The PDK used here is ASAP7 with modified .lib files: the timing, capacitance and power values were changed, while the .lef, .gds and wire RC files are unchanged. All results below are for the modified .lib, and differ from what the original PDK gives.

**config.mk**
```make
export PLATFORM = asap7
export DESIGN_NAME = cpu7_biu_arb
export DESIGN_NICKNAME = d
export VERILOG_FILES = /design/src/rtl/cpu7_biu_arb.sv
export SDC_FILE = /design/constraint.sdc
export NUM_CORES = 1
export LEC_CHECK = 0
export BC_NLDM_LIB_FILES = /design/modified/asap7sc7p5t_AO_RVT_FF_nldm_211120.lib /design/modified/asap7sc7p5t_INVBUF_RVT_FF_nldm_220122.lib /design/modified/asap7sc7p5t_OA_RVT_FF_nldm_211120.lib /design/modified/asap7sc7p5t_SIMPLE_RVT_FF_nldm_211120.lib /design/modified/asap7sc7p5t_SEQ_RVT_FF_nldm_220123.lib
export BUFFER_PORTS_ARGS = -buffer_cell BUFx2_ASAP7_75t_R
export CAP_MARGIN = 20
export CORE_AREA = 0.5 0.5 12.8 13
export CORNER = BC
export DETAILED_ROUTE_END_ITERATION = 10
export DIE_AREA = 0 0 13.3 13.5
export PLACE_DENSITY_LB_ADDON = 0.3
export SETUP_SLACK_MARGIN = 30.0
export SLEW_MARGIN = 20
export SYNTH_ARGS = -nofsm -noshare
export SYNTH_HDL_FRONTEND = slang
export SYNTH_SLANG_ARGS = --single-unit
```
**constraint.sdc**
```tcl
# times in ps, capacitances in fF
create_clock -name clk -period 346 [get_ports clk]
set_clock_uncertainty 20 [all_clocks]
set_input_delay 69.2 -clock clk [delete_from_list [all_inputs] [get_ports clk]]
set_output_delay 69.2 -clock clk [all_outputs]
set_load 2 [all_outputs]
```
**src/rtl/cpu7_biu_arb.sv**
```systemverilog
// cpu7_biu_arb: shares a single 64-bit bus port between the IFU fetch path
// and the LSU. Only one transaction is in flight at a time. The LSU has
// priority, but after LSU_STARVE_MAX consecutive LSU grants made while the
// IFU is waiting, the IFU wins the next grant.
//
// Handshake semantics: a requester raises its req and holds it, together with
// its address and data fields, until it sees its ack. The ack is
// combinational from mem_ack in the same cycle that mem_req is presented. A
// response is signalled by a one-cycle data_valid pulse. That pulse is
// combinational from mem_rvalid while the owner's transaction is outstanding.
//
// o_dbg_state encoding: 0 = IDLE, 1 = IFU_BUSY, 2 = LSU_BUSY, 3 = DRAIN.
module cpu7_biu_arb #(
    parameter int LSU_STARVE_MAX = 3
) (
    input  logic        clk,
    input  logic        reset,
    input  logic        ifu_icu_req_ic1,
    input  logic [31:0] ifu_icu_addr_ic1,
    input  logic        ifu_icu_cancel,
    output logic        icu_ifu_ack_ic1,
    output logic [63:0] icu_ifu_data_ic2,
    output logic        icu_ifu_data_valid_ic2,
    input  logic        lsu_req,
    input  logic [31:0] lsu_addr,
    input  logic        lsu_wr,
    input  logic [31:0] lsu_wdata,
    input  logic [3:0]  lsu_wstrb,
    output logic        lsu_ack,
    output logic [31:0] lsu_rdata,
    output logic        lsu_data_valid,
    output logic        mem_req,
    output logic [31:0] mem_addr,
    output logic        mem_wr,
    output logic [63:0] mem_wdata,
    output logic [7:0]  mem_wstrb,
    input  logic        mem_ack,
    input  logic [63:0] mem_rdata,
    input  logic        mem_rvalid,
    output logic [1:0]  o_dbg_state,
    output logic [3:0]  o_dbg_starve_cnt
);

    typedef enum logic [1:0] {
        S_IDLE     = 2'd0,
        S_IFU_BUSY = 2'd1,
        S_LSU_BUSY = 2'd2,
        S_DRAIN    = 2'd3
    } state_t;

    localparam logic [3:0] C_STARVE_MAX = 4'(LSU_STARVE_MAX);

    state_t     r_state;
    state_t     w_state_nxt;
    logic [3:0] r_starve_cnt;
    logic [3:0] w_starve_nxt;
    logic       r_lsu_hi;      // latched lsu_addr[2] of the outstanding LSU access
    logic       w_lsu_win;
    logic       w_ifu_win;

    // The LSU wins unless the IFU is waiting and has already been passed over
    // the maximum number of times.
    assign w_lsu_win = lsu_req && !(ifu_icu_req_ic1 && (r_starve_cnt == C_STARVE_MAX));
    assign w_ifu_win = !w_lsu_win && ifu_icu_req_ic1;

    assign o_dbg_state      = r_state;
    assign o_dbg_starve_cnt = r_starve_cnt;

    // Next-state, starvation counter and all outputs; reset gates everything to 0.
    always_comb begin
        w_state_nxt            = r_state;
        w_starve_nxt           = r_starve_cnt;
        icu_ifu_ack_ic1        = 1'b0;
        icu_ifu_data_ic2       = 64'h0;
        icu_ifu_data_valid_ic2 = 1'b0;
        lsu_ack                = 1'b0;
        lsu_rdata              = 32'h0;
        lsu_data_valid         = 1'b0;
        mem_req                = 1'b0;
        mem_addr               = 32'h0;
        mem_wr                 = 1'b0;
        mem_wdata              = 64'h0;
        mem_wstrb              = 8'h0;

        case (r_state)
            S_IDLE: begin
                if (w_lsu_win) begin
                    mem_req   = 1'b1;
                    mem_addr  = lsu_addr;
                    mem_wr    = lsu_wr;
                    mem_wdata = {lsu_wdata, lsu_wdata};
                    mem_wstrb = lsu_addr[2] ? {lsu_wstrb, 4'h0} : {4'h0, lsu_wstrb};
                    if (mem_ack) begin
                        lsu_ack     = 1'b1;
                        w_state_nxt = S_LSU_BUSY;
                        if (ifu_icu_req_ic1 && (r_starve_cnt != C_STARVE_MAX)) begin
                            w_starve_nxt = r_starve_cnt + 4'd1;
                        end
                    end
                end else if (w_ifu_win) begin
                    mem_req  = 1'b1;
                    mem_addr = ifu_icu_addr_ic1;
                    if (mem_ack) begin
                        icu_ifu_ack_ic1 = 1'b1;
                        w_state_nxt     = S_IFU_BUSY;
                        w_starve_nxt    = 4'd0;
                    end
                end
            end
            S_LSU_BUSY: begin
                if (mem_rvalid) begin
                    lsu_data_valid = 1'b1;
                    lsu_rdata      = r_lsu_hi ? mem_rdata[63:32] : mem_rdata[31:0];
                    w_state_nxt    = S_IDLE;
                end
            end
            S_IFU_BUSY: begin
                if (mem_rvalid) begin
                    if (!ifu_icu_cancel) begin
                        icu_ifu_data_valid_ic2 = 1'b1;
                        icu_ifu_data_ic2       = mem_rdata;
                    end
                    w_state_nxt = S_IDLE;
                end else if (ifu_icu_cancel) begin
                    w_state_nxt = S_DRAIN;
                end
            end
            S_DRAIN: begin
                // The cancelled fetch's response is swallowed here.
                if (mem_rvalid) begin
                    w_state_nxt = S_IDLE;
                end
            end
            default: begin
                w_state_nxt = S_IDLE;
            end
        endcase

        if (reset) begin
            w_state_nxt            = S_IDLE;
            w_starve_nxt           = 4'd0;
            icu_ifu_ack_ic1        = 1'b0;
            icu_ifu_data_ic2       = 64'h0;
            icu_ifu_data_valid_ic2 = 1'b0;
            lsu_ack                = 1'b0;
            lsu_rdata              = 32'h0;
            lsu_data_valid         = 1'b0;
            mem_req                = 1'b0;
            mem_addr               = 32'h0;
            mem_wr                 = 1'b0;
            mem_wdata              = 64'h0;
            mem_wstrb              = 8'h0;
        end
    end

    // State register, starvation counter and the LSU half-select latched on ack.
    always_ff @(posedge clk) begin
        if (reset) begin
            r_state      <= S_IDLE;
            r_starve_cnt <= 4'd0;
            r_lsu_hi     <= 1'b0;
        end else begin
            r_state      <= w_state_nxt;
            r_starve_cnt <= w_starve_nxt;
            if (lsu_ack) begin
                r_lsu_hi <= lsu_addr[2];
            end
        end
    end

endmodule

```
**asap7_excerpts/config.mk**
```make
# From asap7/config.mk (excerpt)
# A value set with ?= is a default, which the design's own settings replace.
export DONT_USE_CELLS          = *x1p*_ASAP7* *xp*_ASAP7*
export DONT_USE_CELLS          += SDF* ICG*
export IO_PLACER_H             ?= M4
export IO_PLACER_V             ?= M5
export PLACE_DENSITY ?= 0.60
export MIN_ROUTING_LAYER       ?= M2
export MIN_CLK_ROUTING_LAYER   ?= M4
export MAX_ROUTING_LAYER       ?= M7
```
**asap7_excerpts/tech.lef**
```lef
# From asap7/lef/asap7_tech_1x_201209.lef (excerpt)
LAYER M1
  TYPE ROUTING ;
  DIRECTION VERTICAL ;
  PITCH 0.036 ;
  WIDTH 0.018 ;
END M1
LAYER M2
  TYPE ROUTING ;
  DIRECTION HORIZONTAL ;
  WIDTH 0.018 ;
  PITCH 0.045 0.036 ;
END M2
LAYER M3
  TYPE ROUTING ;
  DIRECTION VERTICAL ;
  PITCH 0.036 ;
  WIDTH 0.018 ;
END M3
LAYER M4
  TYPE ROUTING ;
  DIRECTION HORIZONTAL ;
  PITCH 0.048 ;
  WIDTH 0.024 ;
END M4
LAYER M5
  TYPE ROUTING ;
  DIRECTION VERTICAL ;
  PITCH 0.048 ;
  WIDTH 0.024 ;
END M5
LAYER M6
  TYPE ROUTING ;
  DIRECTION HORIZONTAL ;
  PITCH 0.064 ;
  WIDTH 0.032 ;
END M6
LAYER M7
  TYPE ROUTING ;
  DIRECTION VERTICAL ;
  PITCH 0.064 ;
  WIDTH 0.032 ;
  TYPE ROUTING ;
  DIRECTION VERTICAL ;
END M7
# From asap7/lef/asap7sc7p5t_28_R_1x_220121a.lef (excerpt)
SITE asap7sc7p5t
  CLASS CORE ;
  SIZE 0.054 BY 0.270 ;
END asap7sc7p5t
```
**asap7_excerpts/setRC.tcl**
```tcl
# From asap7/setRC.tcl (excerpt)
# Resistance in kohm and capacitance in fF, per um of wire. Final timing uses extracted values instead.
set_layer_rc -layer M2 -resistance 4.62311E-02 -capacitance 1.84542E-01
set_layer_rc -layer M3 -resistance 3.63251E-02 -capacitance 1.53955E-01
set_layer_rc -layer M4 -resistance 2.03083E-02 -capacitance 1.89434E-01
set_layer_rc -layer M5 -resistance 1.93005E-02 -capacitance 1.71593E-01
set_layer_rc -layer M6 -resistance 1.18619E-02 -capacitance 1.76146E-01
set_layer_rc -layer M7 -resistance 1.25311E-02 -capacitance 1.47030E-01
set_wire_rc -signal -resistance 3.23151E-02 -capacitance 1.73323E-01
set_wire_rc -clock -resistance 5.13971E-02 -capacitance 1.44549E-01
```
**asap7_excerpts/modified/cells.lib**
```liberty
/* Modified .lib (not the original ASAP7 values) */
/* Excerpt of the modified library that the flow read. Cells: for some kinds of gate, the type with
   the most instances after synthesis of the first run. It also covers part of the worst setup path
   after layout of the first run. Some of that path's arcs have their delay table, with only the
   index points near the path's slews and loads. Where several tables fit an arc's edges, the
   slowest sets its delay; tables that set no delay on this path are left out. Further tables are
   examples, with their first few index points only. Units and nominal conditions, the same in each
   file, are given once. Everything else is left out. */
/* /design/modified/asap7sc7p5t_AO_RVT_FF_nldm_211120.lib (modified) */
library (asap7sc7p5t_AO_RVT_FF_nldm_211120) {
  delay_model : table_lookup;
  capacitive_load_unit (1,ff);
  leakage_power_unit : "1pW";
  time_unit : "1ps";
  voltage_unit : "1V";
  nom_voltage : 0.77;
  lu_table_template (delay_template_7x7_x1) {
    variable_1 : input_net_transition;
    variable_2 : total_output_net_capacitance;
  }
  cell (AO21x1_ASAP7_75t_R) {
    area : 0.08748;
    leakage_power () {
      value : 97.598;
    }
    pin (Y) {
      direction : output;
      function : "(A1 * A2) + (B)";
      timing () {
        related_pin : "A1";
        timing_sense : positive_unate;
        timing_type : combinational;
        cell_rise (delay_template_7x7_x1) {
          index_1 ("5, 10");
          index_2 ("0.72, 1.44");
          values ( \
            "13.7822, 16.3247", \
            "14.7635, 17.3102" \
          );
        }
      }
    }
    pin (A1) {
      direction : input;
      capacitance : 0.706809;
    }
    pin (A2) {
      direction : input;
      capacitance : 0.722957;
    }
    pin (B) {
      direction : input;
      capacitance : 0.723288;
    }
  }
}
/* /design/modified/asap7sc7p5t_INVBUF_RVT_FF_nldm_220122.lib (modified) */
library (asap7sc7p5t_INVBUF_RVT_FF_nldm_211120) {
  lu_table_template (delay_template_7x7_x1) {
    variable_1 : input_net_transition;
    variable_2 : total_output_net_capacitance;
  }
  power_lut_template (power_template_7x7_x1) {
    variable_1 : input_transition_time;
    variable_2 : total_output_net_capacitance;
  }
  cell (BUFx2_ASAP7_75t_R) {
    area : 0.0729;
    leakage_power () {
      value : 173.087;
    }
    pin (Y) {
      direction : output;
      function : "A";
      timing () {
        related_pin : "A";
        timing_sense : positive_unate;
        timing_type : combinational;
        cell_fall (delay_template_7x7_x1) {
          index_1 ("5, 10");
          index_2 ("1.44, 2.88");
          values ( \
            "17.0118, 19.819", \
            "19.0919, 21.9013" \
          );
        }
      }
      internal_power () {
        related_pin : "A";
        rise_power (power_template_7x7_x1) {
          index_1 ("5, 10, 20");
          index_2 ("1.44, 2.88");
          values ( \
            "0.223054, 0.233233", \
            "0.216377, 0.225241", \
            "0.210709, 0.216901" \
          );
        }
      }
    }
    pin (A) {
      direction : input;
      capacitance : 0.478945;
    }
  }
  cell (BUFx6f_ASAP7_75t_R) {
    area : 0.1458;
    pin (Y) {
      direction : output;
      function : "A";
      timing () {
        related_pin : "A";
        timing_sense : positive_unate;
        timing_type : combinational;
        cell_fall (delay_template_7x7_x1) {
          index_1 ("20, 40, 80");
          index_2 ("11.52, 23.04");
          values ( \
            "26.4097, 32.5684", \
            "32.291, 38.5826", \
            "40.6188, 47.1305" \
          );
        }
      }
    }
    pin (A) {
      direction : input;
      capacitance : 1.10652;
    }
  }
  cell (INVx1_ASAP7_75t_R) {
    area : 0.04374;
    leakage_power () {
      value : 83.8236;
    }
    pin (Y) {
      direction : output;
      function : "!A";
      timing () {
        related_pin : "A";
        timing_sense : negative_unate;
        timing_type : combinational;
        cell_rise (delay_template_7x7_x1) {
          index_1 ("5, 10, 20");
          index_2 ("0.72, 1.44, 2.88");
          values ( \
            "5.71435, 7.88715, 12.1418", \
            "7.34051, 9.73738, 13.9729", \
            "9.64184, 12.8256, 17.8425" \
          );
        }
      }
    }
    pin (A) {
      direction : input;
      capacitance : 0.622182;
    }
  }
}
/* /design/modified/asap7sc7p5t_OA_RVT_FF_nldm_211120.lib (modified) */
library (asap7sc7p5t_OA_RVT_FF_nldm_211120) {
  lu_table_template (delay_template_7x7_x1) {
    variable_1 : input_net_transition;
    variable_2 : total_output_net_capacitance;
  }
  power_lut_template (power_template_7x7_x1) {
    variable_1 : input_transition_time;
    variable_2 : total_output_net_capacitance;
  }
  cell (OA21x2_ASAP7_75t_R) {
    area : 0.10206;
    leakage_power () {
      value : 271.12;
    }
    pin (Y) {
      direction : output;
      function : "(A1 * B) + (A2 * B)";
      timing () {
        related_pin : "B";
        timing_sense : positive_unate;
        timing_type : combinational;
        when : "(A1 * A2)";
        cell_fall (delay_template_7x7_x1) {
          index_1 ("20, 40");
          index_2 ("1.44, 2.88");
          values ( \
            "16.1611, 18.1308", \
            "20.4496, 22.5049" \
          );
        }
      }
      internal_power () {
        related_pin : "B";
        when : "(!A1 * A2)";
        rise_power (power_template_7x7_x1) {
          index_1 ("5, 10, 20");
          index_2 ("1.44, 2.88, 5.76");
          values ( \
            "0.349338, 0.365505, 0.38352", \
            "0.339845, 0.354939, 0.373912", \
            "0.332193, 0.342994, 0.349648" \
          );
        }
      }
    }
    pin (A1) {
      direction : input;
      capacitance : 0.550338;
    }
    pin (A2) {
      direction : input;
      capacitance : 0.577156;
    }
    pin (B) {
      direction : input;
      capacitance : 0.566326;
    }
  }
}
/* /design/modified/asap7sc7p5t_SIMPLE_RVT_FF_nldm_211120.lib (modified) */
library (asap7sc7p5t_SIMPLE_RVT_FF_nldm_250407) {
  lu_table_template (delay_template_7x7) {
    variable_1 : input_net_transition;
    variable_2 : total_output_net_capacitance;
  }
  power_lut_template (power_template_7x7) {
    variable_1 : input_transition_time;
    variable_2 : total_output_net_capacitance;
  }
  cell (AND2x2_ASAP7_75t_R) {
    area : 0.08748;
    cell_leakage_power : 142.568;
    leakage_power () {
      value : 142.568;
    }
    pin (Y) {
      direction : output;
      function : "(A * B)";
      timing () {
        related_pin : "A";
        timing_sense : positive_unate;
        timing_type : combinational;
        cell_rise (delay_template_7x7) {
          index_1 ("5, 10");
          index_2 ("1.44, 2.88");
          values ( \
            "14.3666, 16.8266", \
            "15.3255, 17.7832" \
          );
        }
      }
      internal_power () {
        related_pin : "B";
        rise_power (power_template_7x7) {
          index_1 ("5, 10");
          index_2 ("1.44, 2.88, 5.76");
          values ( \
            "0.710293, 0.734012, 0.756842", \
            "0.699553, 0.720286, 0.745426" \
          );
        }
      }
    }
    pin (A) {
      direction : input;
      capacitance : 0.508974;
    }
    pin (B) {
      direction : input;
      capacitance : 0.51931;
    }
  }
  cell (NAND2x1_ASAP7_75t_R) {
    area : 0.08748;
    cell_leakage_power : 138.013;
    leakage_power () {
      value : 138.013;
    }
    pin (Y) {
      direction : output;
      function : "(!A) + (!B)";
    }
    pin (A) {
      direction : input;
      capacitance : 1.00345;
    }
    pin (B) {
      direction : input;
      capacitance : 1.00491;
    }
  }
  cell (NAND2x2_ASAP7_75t_R) {
    area : 0.1458;
    pin (Y) {
      direction : output;
      function : "(!A) + (!B)";
      timing () {
        related_pin : "A";
        timing_sense : negative_unate;
        timing_type : combinational;
        cell_rise (delay_template_7x7) {
          index_1 ("20, 40");
          index_2 ("2.88, 5.76, 11.52");
          values ( \
            "14.6549, 18.7669, 26.515", \
            "19.5022, 24.8643, 33.517" \
          );
        }
      }
    }
    pin (A) {
      direction : input;
      capacitance : 1.95215;
    }
    pin (B) {
      direction : input;
      capacitance : 2.06624;
    }
  }
  cell (NOR2x2_ASAP7_75t_R) {
    area : 0.1458;
    cell_leakage_power : 122.025;
    leakage_power () {
      value : 122.025;
    }
    pin (Y) {
      direction : output;
      function : "(!A * !B)";
      timing () {
        related_pin : "B";
        timing_sense : negative_unate;
        timing_type : combinational;
        cell_fall (delay_template_7x7) {
          index_1 ("20, 40, 80");
          index_2 ("2.88, 5.76");
          values ( \
            "20.3333, 27.7144", \
            "25.7842, 35.4339", \
            "33.0757, 45.8005" \
          );
        }
      }
    }
    pin (A) {
      direction : input;
      capacitance : 1.8764;
    }
    pin (B) {
      direction : input;
      capacitance : 1.98166;
    }
  }
  cell (OR2x2_ASAP7_75t_R) {
    area : 0.08748;
    cell_leakage_power : 249.91;
    leakage_power () {
      value : 249.91;
    }
    pin (Y) {
      direction : output;
      function : "(A) + (B)";
      timing () {
        related_pin : "A";
        timing_sense : positive_unate;
        timing_type : combinational;
        cell_rise (delay_template_7x7) {
          index_1 ("5, 10, 20");
          index_2 ("1.44, 2.88");
          values ( \
            "16.7119, 19.4676", \
            "18.5379, 21.2865", \
            "21.9795, 24.7279" \
          );
        }
      }
    }
    pin (A) {
      direction : input;
      capacitance : 0.660237;
    }
    pin (B) {
      direction : input;
      capacitance : 0.657848;
    }
  }
  cell (XNOR2x2_ASAP7_75t_R) {
    area : 0.16038;
    cell_leakage_power : 373.563;
    leakage_power () {
      value : 373.563;
    }
    pin (Y) {
      direction : output;
      function : "(A * B) + (!A * !B)";
      timing () {
        related_pin : "A";
        timing_sense : non_unate;
        timing_type : combinational;
        cell_rise (delay_template_7x7) {
          index_1 ("5, 10");
          index_2 ("1.44, 2.88");
          values ( \
            "29.0294, 32.2038", \
            "30.647, 33.8289" \
          );
        }
      }
    }
    pin (A) {
      direction : input;
      capacitance : 0.887437;
    }
    pin (B) {
      direction : input;
      capacitance : 0.831759;
    }
  }
}
/* /design/modified/asap7sc7p5t_SEQ_RVT_FF_nldm_220123.lib (modified) */
library (asap7sc7p5t_SEQ_RVT_FF_nldm_220123) {
  lu_table_template (delay_template_7x7) {
    variable_1 : input_net_transition;
    variable_2 : total_output_net_capacitance;
  }
  cell (DFFHQNx1_ASAP7_75t_R) {
    area : 0.2916;
    leakage_power () {
      value : 195.907;
    }
    pin (QN) {
      direction : output;
      function : "IQN";
    }
    pin (CLK) {
      direction : input;
      capacitance : 0.412388;
    }
    pin (D) {
      direction : input;
      capacitance : 0.490866;
    }
    ff (IQN,IQNN) {
      clocked_on : "CLK";
      next_state : "!D";
    }
  }
  cell (DFFHQNx2_ASAP7_75t_R) {
    area : 0.30618;
    pin (QN) {
      direction : output;
      function : "IQN";
      timing () {
        related_pin : "CLK";
        timing_sense : non_unate;
        timing_type : rising_edge;
        cell_fall (delay_template_7x7) {
          index_1 ("10, 20, 40");
          index_2 ("2.88, 5.76");
          values ( \
            "48.7249, 55.7055", \
            "51.6498, 58.6296", \
            "55.8783, 62.8538" \
          );
        }
      }
    }
    pin (CLK) {
      direction : input;
      capacitance : 0.412348;
    }
    pin (D) {
      direction : input;
      capacitance : 0.491027;
    }
    ff (IQN,IQNN) {
      clocked_on : "CLK";
      next_state : "!D";
    }
  }
}
```
(results with the modified .lib)
Use of the excerpt's cells after synthesis of the first run
{"cell_type": "AND2x2", "n": 166, "total_area_um2": 14.522}
{"cell_type": "BUFx2", "n": 55, "total_area_um2": 4.010}
{"cell_type": "AO21x1", "n": 36, "total_area_um2": 3.149}
{"cell_type": "OA21x2", "n": 35, "total_area_um2": 3.572}
{"cell_type": "INVx1", "n": 10, "total_area_um2": 0.437}
{"cell_type": "DFFHQNx1", "n": 7, "total_area_um2": 2.041}
{"cell_type": "NAND2x1", "n": 4, "total_area_um2": 0.350}
{"cell_type": "NOR2x2", "n": 2, "total_area_um2": 0.292}
{"cell_type": "OR2x2", "n": 2, "total_area_um2": 0.175}
{"cell_type": "XNOR2x2", "n": 1, "total_area_um2": 0.160}
{"cell_type": "BUFx6f", "n": 1, "total_area_um2": 0.146}
{"cell_type": "types not in the excerpt (16)", "n": 106, "total_area_um2": 9.842}
{"cell_type": "total", "n": 425, "total_area_um2": 38.695}

Worst setup path after layout of the first run, arc by arc
Loads are pin plus wire capacitance. Wire resistance can move a delay away from a plain table lookup.
{"block": "layout_path_start", "kind": "reg-to-output", "launch_clk_at_ps": 43.2}
{"cell_type": "DFFHQNx2", "pins": "CLK -> QN", "edges": "rise -> fall", "input_wire_delay_ps": 0.0, "input_slew_ps": 11.0, "fanout": 4, "output_load_fF": 5.51, "cell_delay_ps": 55.2}
{"cell_type": "NAND2x2", "pins": "A -> Y", "edges": "fall -> rise", "input_wire_delay_ps": 0.3, "input_slew_ps": 30.6, "fanout": 4, "output_load_fF": 4.40, "cell_delay_ps": 19.5}
{"cell_type": "NOR2x2", "pins": "B -> Y", "edges": "rise -> fall", "input_wire_delay_ps": 0.9, "input_slew_ps": 23.4, "fanout": 3, "output_load_fF": 4.63, "cell_delay_ps": 25.7}
{"cell_type": "BUFx6f", "pins": "A -> Y", "edges": "fall -> fall", "input_wire_delay_ps": 0.3, "input_slew_ps": 41.9, "fanout": 29, "output_load_fF": 20.20, "cell_delay_ps": 34.0}
{"cell_type": "OA21x2", "pins": "B -> Y", "edges": "fall -> fall", "input_wire_delay_ps": 6.9, "input_slew_ps": 37.2, "fanout": 1, "output_load_fF": 1.23, "cell_delay_ps": 19.5}
{"cell_type": "BUFx2", "pins": "A -> Y", "edges": "fall -> fall", "input_wire_delay_ps": 0.2, "input_slew_ps": 7.1, "fanout": 1, "output_load_fF": 2.60, "cell_delay_ps": 19.9}
{"block": "layout_path_end", "arrival_ps": 226.2, "required_time_ps": 256.8, "slack_ps": 30.6}

(results with the modified .lib)
==> run_results.csv, run 1 <==
group,metric,value,unit
placement,globalplace.congestion,0.614,
hold_path,hold_class,"input pin to flop",
placement,placed_cell_area,65.3,sq um
setup_path,worstPathRequired,257,ps
pwr,powerDensity,4650,mW/mm^2
finish,syn_to_final_growth,77.0,%
finish,fin_util,0.450,
clock_network,clockBufferDepth,2,
setup_path,worstPathMaxFanout,29,
logic_synthesis,synth_warnings,1,
die,die_area,180,sq um
clock_network,cts_hold_buf,0,
hold_path,hold_end,"o_dbg_starve_cnt[1]$_SDFFE_PP0P_",
sta,clock.fmax,3170,MHz
finish,fin_nets,941,
setup_path,end_kind,"output port",
setup_path,start_kind,"flop",
die,placementRows,46,
placement,place_ws,27.1,ps
logic_synthesis,yosys.area.top_type,"AND2x2",
sta,final.min_clock_period,315,ps
die,ios,384,
detailed_routing,drtPass1Iterations,4,
outcome,status,"finished clean",
sta,slew_viol_final,0,
sta,tightestPinTransition,86.3,ps
flow_run,cap_violations,0,
pwr,power.internal,0.208,mW
sta,timing.final.ws_setup,30.6,ps
hold_path,hold_depth,2,
setup_path,crit_chain,"NAND2x2 > NOR2x2 > BUFx6f > OA21x2 > BUFx2",
pwr,p_comb_frac,0.767,
setup_path,cpPeakStageDelay,55,ps
finish,final_cells,860,
sta,slew_headroom,0.730,
logic_synthesis,synth-seq-cells,7,
logic_synthesis,synth_flop_cell,"DFFHQNx1",
die,chipWidth,13.3,um
logic_synthesis,async_reset_ff_frac,0,
finish,design_area,68.5,sq um
pwr,p_leak,95.7,nW
sta,whs,29.0,ps
clock_network,cts_tree,"built",
global_routing,grt_pass1_vias,4768,
sta,rsz0062_at_grt,"true",
detailed_routing,first_iter_violations,68,
detailed_routing,wl,1600,um
pwr,power,0.318,mW
global_routing,grt_pass1_wl,2290,um
die,coreArea,152,sq um
setup_path,timing.rr.end,"o_dbg_state[0]$_SDFFE_PP0P_",
placement,dp_hpwl,1310,um
logic_synthesis,synth_nets,597,
setup_path,worst_path_max_delay_cell,"DFFHQNx2",
sta,final.period_utilization,0.911,
logic_synthesis,yosysTopAreaCellShare,0.375,
logic_synthesis,synthTopCellsByCount,"166 x AND2x2, 72 x AND3x1, 55 x BUFx2, 36 x AO21x1, 35 x OA21x2",
detailed_routing,route.detailed.drc,0,
logic_synthesis,netlist_instances,425,
clock_network,clockRootBuffer,"BUFx4",
pwr,sw_frac_of_total,0.345,
placement,place_inst,841,
global_routing,overflow,0,
detailed_routing,vias,5191,
setup_path,worst-setup-path-type,"flop to output port",
sta,setup_viol_count_final,0,
clock_network,ctsHtreeMaxLevel,1,
logic_synthesis,avgSynthCellArea,0.0910,sq um
detailed_routing,ant_nets,0,
hold_path,holdCritStartpoint,"reset",
global_routing,grt_max_degree,66,
setup_path,cp.arrival,226,ps
die,die_h,13.5,um
clock_network,cts.sinks,7,
placement,io_buffers,383,
sta,totalNegativeSetupSlack,0,ps
clock_network,cts_made_buffers,3,
pwr,vdd_drop_max,0.000978,V
die,start_util,0.254,
clock_network,clk_latency,43,ps
setup_path,reg2reg_from,"o_dbg_state[0]$_SDFFE_PP0P_",
logic_synthesis,syn-cell-area,38.7,sq um
pwr,clkPwrFrac,0.106,
logic_synthesis,yosysUniqueCellTypes,27,
logic_synthesis,yosysMostFrequentCell,"AND2x2",
finish,diodes,0,
global_routing,grt_usage,0.0974,
detailed_routing,wl_per_cell,1.86,um
logic_synthesis,synth_area_leaders,"AND2x2 38%, AND3x1 16%, BUFx2 10%, OA21x2 9.2%, AO21x1 8.1%",
finish,fill_cells,828,
clock_network,path_clk_slew,11,ps
detailed_routing,via_per_inst,6.04,
logic_synthesis,seq_area_frac_synth,0.0528,
setup_path,rr_worst_depth,5,
sta,finalHoldViolCount,0,
pwr,seqPwrFrac,0.127,
setup_path,r2r_setup_slack,147,ps
finish,drive_gt1_frac,0.822,
pwr,power_switching,0.110,mW
[placed cells by master (no fill, tap or decap), types with 3 or more instances in the layout]
| cell | netlist | routed |
|---|---|---|
| BUFx3 | 14 | 22 |
| BUFx12f | 0 | 3 |
| OA21x2 | 35 | 35 |
| INVx1 | 10 | 9 |
| AND2x2 | 166 | 164 |
| BUFx6f | 1 | 13 |
| NAND2x1 | 4 | 3 |
| BUFx4 | 0 | 3 |
| NOR2x2 | 2 | 3 |
| AND4x2 | 1 | 3 |
| DFFHQNx1 | 7 | 5 |
| BUFx2 | 55 | 371 |
| AO21x1 | 36 | 36 |
| AND3x1 | 72 | 71 |
[worst max-delay path, delay by kind of cell, from the launching register on]
kind	cells	cell delay [ps]
compound gates	1	20
buf+inv	2	54
flops	1	55
simple gates	2	45
[cells by family (layout without fill, tap and decap cells)]
kind of cell | after synthesis | in the layout | synth area share
DFF | 7 | 7 | 0.0528
xor gates and xnor gates | 1 | 1 | 0.00414
AOI/OAI and AO/OA | 78 | 78 | 0.199
buffers and inverters | 82 | 425 | 0.155
and+or+nand+nor | 257 | 257 | 0.589
[worst max path at each step]
stage / startpoint / endpoint / slack [ps] / cells after the start
CTS: o_dbg_state[1]$_SDFFE_PP0P_ / mem_wdata[31] / 30 / 6
finish: o_dbg_state[0]$_SDFFE_PP0P_ / mem_addr[22] / 31 / 5
detailed placement: reset / mem_wdata[51] / 27 / 5
floorplan: lsu_req / mem_wdata[56] / 55 / 6
global route: o_dbg_state[0]$_SDFFE_PP0P_ / mem_addr[8] / 24 / 5
global placement: reset / mem_wdata[51] / 30 / 5
[power by group through the flow]
stage | registers [mW] | clock network [mW] | logic (mW)
2_1_floorplan | 0.0410 | 0 | 0.148
3_5_place_dp | 0.0410 | 0 | 0.231
3_3_place_gp | 0.0410 | 0 | 0.231
6_report | 0.0404 | 0.0338 | 0.244
5_1_grt | 0.0405 | 0.0359 | 0.253
4_1_cts | 0.0400 | 0.0342 | 0.236
[state kept, by name, indices dropped and copies added, names as in the netlist]
name and cells:
o_dbg_state 2, r_lsu_hi 1, o_dbg_starve_cnt 4
[layout make-up]
class	count	area (sq um)	area share
Timing Repair Buffer	410	31.8	0.464
Multi-Input combinational cell	336	31.0	0.453
Sequential cell	7	2.07	0.0302
Clock buffer	4	0.379	0.00553
Tap cell	92	2.68	0.0392
Inverter	11	0.510	0.00745
[per-layer routing]
metal / vias up / wire length [um] / track usage
M4: 164 / 284 / 0.0706
M2: 2443 / 576 / 0.208
M1: 2049 / - / -
M7: - / 0 / 0
M6: 0 / 0 / 0
M5: 0 / 90 / 0.0321
M3: 535 / 646 / 0.170
[timing repair]
item / 4_1_cts / 5_1_grt
pin swaps: 1 / 6
endpoints found under the hold margin: 0 / 0
setup endpoints to repair: 184 / 189
gates resized for setup: 8 / 33
cloned: 0 / 3
setup buffers: 6 / 6
(Power assumes the default switching activity.)
==> run 2, diff against run 1 <==
--- a/config.mk
+++ b/config.mk
@@ -8,10 +8,9 @@
 export BC_NLDM_LIB_FILES = /design/modified/asap7sc7p5t_AO_RVT_FF_nldm_211120.lib /design/modified/asap7sc7p5t_INVBUF_RVT_FF_nldm_220122.lib /design/modified/asap7sc7p5t_OA_RVT_FF_nldm_211120.lib /design/modified/asap7sc7p5t_SIMPLE_RVT_FF_nldm_211120.lib /design/modified/asap7sc7p5t_SEQ_RVT_FF_nldm_220123.lib
 export BUFFER_PORTS_ARGS = -buffer_cell BUFx2_ASAP7_75t_R
 export CAP_MARGIN = 20
-export CORE_AREA = 0.5 0.5 12.8 13
+export CORE_UTILIZATION = 28
 export CORNER = BC
 export DETAILED_ROUTE_END_ITERATION = 10
-export DIE_AREA = 0 0 13.3 13.5
 export PLACE_DENSITY_LB_ADDON = 0.3
 export SETUP_SLACK_MARGIN = 30.0
 export SLEW_MARGIN = 20
(results with the modified .lib)
==> run_results.csv, run 2 (synthesis results as in run 1) <==
group,metric,value,unit
flow_run,cap_violations,0,
setup_path,r2r_setup_slack,136,ps
setup_path,end_kind,"output port",
pwr,power,0.318,mW
sta,timing.final.ws_setup,31.1,ps
detailed_routing,routed-wl-m3,694,um
finish,diodes,0,
detailed_routing,m2_length,588,um
finish,final_common_cell,"BUFx2",
die,chipWidth,13.8,um
setup_path,worstPathRequired,257,ps
setup_path,timing.rr.end,"o_dbg_starve_cnt[3]$_SDFFE_PP0P_",
sta,clock.fmax,3180,MHz
pwr,vdd_drop_max,0.00200,V
global_routing,grt_pass1_wl,2550,um
setup_path,reg2reg_from,"o_dbg_state[1]$_SDFFE_PP0P_",
detailed_routing,wl,1730,um
placement,placed_cell_area,65.1,sq um
die,placementRows,43,
finish,fill_cells,699,
setup_path,worstPathMaxFanout,33,
sta,slew_headroom,0.738,
setup_path,rr_worst_depth,5,
die,ios,384,
die,coreArea,136,sq um
sta,finalHoldViolCount,0,
detailed_routing,route.detailed.drc,0,
finish,syn_to_final_growth,75.5,%
sta,slew_viol_final,0,
die,start_util,0.284,
hold_path,hold_class,"input pin to flop",
clock_network,cts_tree,"built",
setup_path,cp.arrival,226,ps
placement,place_ws,31.8,ps
clock_network,path_clk_slew,11,ps
setup_path,crit_end,"icu_ifu_data_ic2[59]",
pwr,powerDensity,4680,mW/mm^2
detailed_routing,wl_per_cell,2.03,um
die,die_area,189,sq um
sta,whs,28.5,ps
sta,totalNegativeSetupSlack,0,ps
placement,io_buffers,383,
detailed_routing,drtPass1Iterations,3,
detailed_routing,via_per_inst,6.16,
pwr,p_leak,94.2,nW
clock_network,cts.sinks,7,
clock_network,ctsHtreeMaxLevel,1,
finish,final_cell_mix,"379 x BUFx2, 165 x AND2x2, 71 x AND3x1",
finish,fin_util,0.499,
placement,dp_hpwl,1490,um
clock_network,clockRootBuffer,"BUFx4",
clock_network,clk_latency,44,ps
setup_path,worst-setup-path-type,"flop to output port",
clock_network,clockBufferDepth,2,
global_routing,grt_pass1_vias,5061,
global_routing,overflow,0,
setup_path,crit_path_start,"o_dbg_state[0]$_SDFFE_PP0P_",
clock_network,cts_made_buffers,3,
finish,drive_gt1_frac,0.821,
detailed_routing,ant_nets,0,
sta,tightestPinTransition,83.9,ps
finish,final_cells,855,
setup_path,worst_path_max_delay_cell,"DFFHQNx2",
setup_path,crit_chain,"NOR2x2 > AND4x2 > BUFx12f > AND2x2 > BUFx2",
setup_path,cpPeakStageDelay,55,ps
detailed_routing,vias,5265,
placement,place_inst,836,
placement,globalplace.congestion,0.586,
sta,final.min_clock_period,315,ps
global_routing,grt_max_degree,66,
finish,fin_nets,942,
setup_path,start_kind,"flop",
outcome,status,"finished clean",
detailed_routing,first_iter_violations,121,
sta,final.period_utilization,0.910,
clock_network,cts_hold_buf,0,
sta,rsz0062_at_grt,"true",
finish,largest_register_ffs,4,
finish,design_area,67.9,sq um
detailed_routing,wl_m4,322,um
global_routing,grt_usage,0.101,
sta,setup_viol_count_final,0,
die,die_h,13.8,um
==> run 2: final cells by class <==
type                            count  area (sq um)  area share
Timing Repair Buffer              411          31.5       0.464
Sequential cell                     7          2.08      0.0307
Inverter                           11         0.496     0.00730
Tap cell                           86          2.51      0.0369
Clock buffer                        4         0.379     0.00558
Multi-Input combinational cell    336          31.0       0.456
==> run 2: critical path, delay by kind of cell, from the launching register on <==
family                 cells  cell delay [ps]
and+or+nand+nor            3               73
DFF                        1               55
buffers and inverters      2               41
==> run 2: metal layers <==
| layer | track usage | vias up | share of wire |
|---|---|---|---|
| M7 | 0 | - | 0 |
| M5 | 0.0452 | 0 | 0.073 |
| M4 | 0.0750 | 158 | 0.19 |
| M6 | 0 | 0 | 0 |
| M3 | 0.174 | 581 | 0.40 |
| M1 | - | 2051 | - |
| M2 | 0.210 | 2475 | 0.34 |
==> run 2: how the worst min path moves through the flow <==
stage	startpoint	end	slack [ps]	cells past startpoint
after floorplan	o_dbg_state[1]$_SDFFE_PP0P_	o_dbg_state[1]$_SDFFE_PP0P_	28	1
after CTS	reset	o_dbg_starve_cnt[1]$_SDFFE_PP0P_	28	2
after detailed placement	o_dbg_state[1]$_SDFFE_PP0P_	o_dbg_state[1]$_SDFFE_PP0P_	31	1
final	reset	o_dbg_starve_cnt[1]$_SDFFE_PP0P_	28	2
after global routing	reset	o_dbg_starve_cnt[1]$_SDFFE_PP0P_	28	2
after global placement	o_dbg_state[1]$_SDFFE_PP0P_	o_dbg_state[1]$_SDFFE_PP0P_	31	1
==> run 2: where the power goes <==
part           leakage [nW]  switching [mW]  internal [mW]  total (mW)
clock                 0.541          0.0103         0.0239      0.0342
sequential             1.66         0.00185         0.0384      0.0403
combinational          92.0          0.0977          0.146       0.244
total                  94.2           0.110          0.208       0.318
==> run 2: repair_timing <==
item | in CTS | in global routing
pin swaps | 3 | 4
endpoints found under the setup margin | 166 | 156
gates cloned | 1 | 1
resized for setup | 9 | 18
setup buffers | 9 | 4
==> run 3, diff against run 2 <==
--- a/config.mk
+++ b/config.mk
@@ -11,7 +11,7 @@
 export CORE_UTILIZATION = 28
 export CORNER = BC
 export DETAILED_ROUTE_END_ITERATION = 10
-export PLACE_DENSITY_LB_ADDON = 0.3
+export PLACE_DENSITY = 0.66
 export SETUP_SLACK_MARGIN = 30.0
 export SLEW_MARGIN = 20
 export SYNTH_ARGS = -nofsm -noshare
(results with the modified .lib)
==> run_results.csv, run 3 (synthesis results as in run 1) <==
group,metric,value,unit
detailed_routing,ant_nets,0,
hold_path,hold_class,"input pin to flop",
setup_path,crit_chain,"BUFx2 > INVx2 > AND4x2 > BUFx12f > AND2x2 > BUFx2",
clock_network,clockBufferDepth,2,
finish,fin_util,0.502,
pwr,power_switching,0.112,mW
setup_path,crit_buf_inv,4,
pwr,seqPwrFrac,0.123,
setup_path,cp_top_family,"buffers and inverters",
clock_network,cts_tree,"built",
clock_network,cts_hold_buf,0,
global_routing,grt_pass1_wl,2680,um
setup_path,worst_path_max_delay_cell,"AND4x2",
setup_path,worstPathRequired,257,ps
detailed_routing,vias,5374,
sta,final.period_utilization,0.917,
pwr,powerDensity,4740,mW/mm^2
finish,final_cell_mix,"385 x BUFx2, 166 x AND2x2, 72 x AND3x1",
global_routing,grt_usage,0.108,
die,placementRows,43,
clock_network,clk_latency,44,ps
global_routing,grt_pass1_vias,5110,
sta,final.min_clock_period,317,ps
detailed_routing,route.detailed.drc,0,
pwr,p_leak,94.7,nW
die,chipWidth,13.8,um
sta,tightestPinTransition,84.9,ps
detailed_routing,drtPass1Iterations,3,
placement,placed_cell_area,65.2,sq um
placement,place_ws,17.0,ps
finish,fin_nets,945,
outcome,status,"finished clean",
placement,io_buffers,383,
placement,globalplace.congestion,0.643,
sta,slew_viol_final,0,
sta,whs,30.3,ps
clock_network,cts_made_buffers,3,
setup_path,worstPathMaxFanout,33,
detailed_routing,wl,1860,um
sta,finalHoldViolCount,0,
sta,rsz0062_at_grt,"true",
sta,slew_headroom,0.735,
finish,design_area,68.3,sq um
placement,place_inst,838,
setup_path,critPathMostFrequentCell,"BUFx2",
detailed_routing,wl_per_cell,2.16,um
global_routing,overflow,0,
detailed_routing,first_iter_violations,78,
finish,drive_gt1_frac,0.819,
die,die_h,13.8,um
pwr,p_comb_frac,0.771,
global_routing,grt_max_degree,66,
sta,setup_viol_count_final,0,
setup_path,start_kind,"input pin",
sta,totalNegativeSetupSlack,0,ps
flow_run,cap_violations,0,
detailed_routing,via_per_inst,6.26,
clock_network,clockRootBuffer,"BUFx4",
sta,timing.final.ws_setup,28.8,ps
finish,syn_to_final_growth,76.6,%
finish,final_common_cell,"BUFx2",
die,ios,384,
clock_network,path_clk_slew,11,ps
pwr,sw_frac_of_total,0.347,
pwr,power.internal,0.211,mW
clock_network,ctsHtreeMaxLevel,1,
finish,diodes,0,
setup_path,worst-setup-path-type,"input pin to output port",
placement,dp_hpwl,1560,um
setup_path,cpPeakStageDelay,34,ps
die,start_util,0.284,
sta,clock.fmax,3150,MHz
pwr,power,0.324,mW
finish,fill_cells,737,
pwr,vdd_drop_max,0.00224,V
setup_path,end_kind,"output port",
clock_network,cts.sinks,7,
finish,final_cells,858,
die,die_area,189,sq um
finish,largest_register_ffs,4,
die,coreArea,136,sq um
setup_path,cp.arrival,228,ps
pwr,clkPwrFrac,0.106,
-- run 3: routing by layer --
metal  wire, um  track usage
M2          586        0.198
M3          778        0.195
M4          348       0.0901
M5          142       0.0512
M6            0            0
M7            0            0
-- run 3: worst reg2reg max path: stages (launching register included) --
cell and delay, ps:
DFFHQNx2 52, BUFx3 23, AND4x2 32, AND4x1 24, XNOR2x2 38, NOR2x2 12
-- run 3: final cells by class --
type,instances,area [sq um],area share
Multi-Input combinational cell,338,31.1,0.455
Inverter,11,0.496,0.00726
Sequential cell,7,2.08,0.0305
Tap cell,86,2.51,0.0367
Timing Repair Buffer,412,31.8,0.465
Clock buffer,4,0.379,0.00555
-- run 3: worst paths after layout --
kind / slack [ps] / end / cells past startpoint / startpoint
max: 29 / icu_ifu_data_ic2[25] / 6 / reset
min: 30 / o_dbg_starve_cnt[2]$_SDFFE_PP0P_ / 2 / reset
max reg2reg: 135 / o_dbg_starve_cnt[3]$_SDFFE_PP0P_ / 5 / o_dbg_state[0]$_SDFFE_PP0P_
min reg2reg: 38 / o_dbg_starve_cnt[2]$_SDFFE_PP0P_ / 2 / o_dbg_starve_cnt[2]$_SDFFE_PP0P_
-- run 3: power by group through the flow --
stage               clock (mW)  combinational [mW]  sequential, mW
floorplan                    0               0.148          0.0410
global route            0.0358               0.259          0.0400
global placement             0               0.232          0.0409
detailed placement           0               0.233          0.0410
finish                  0.0342               0.250          0.0399
CTS                     0.0344               0.242          0.0398
-- run 3: repair_timing --
action / CTS / global route
pin swaps: 3 / 2
gates resized for setup: 17 / 17
setup buffers: 6 / 2
cloned: 4 / 4
endpoints found under the hold margin: 0 / 0
endpoints found under the setup margin: 163 / 171
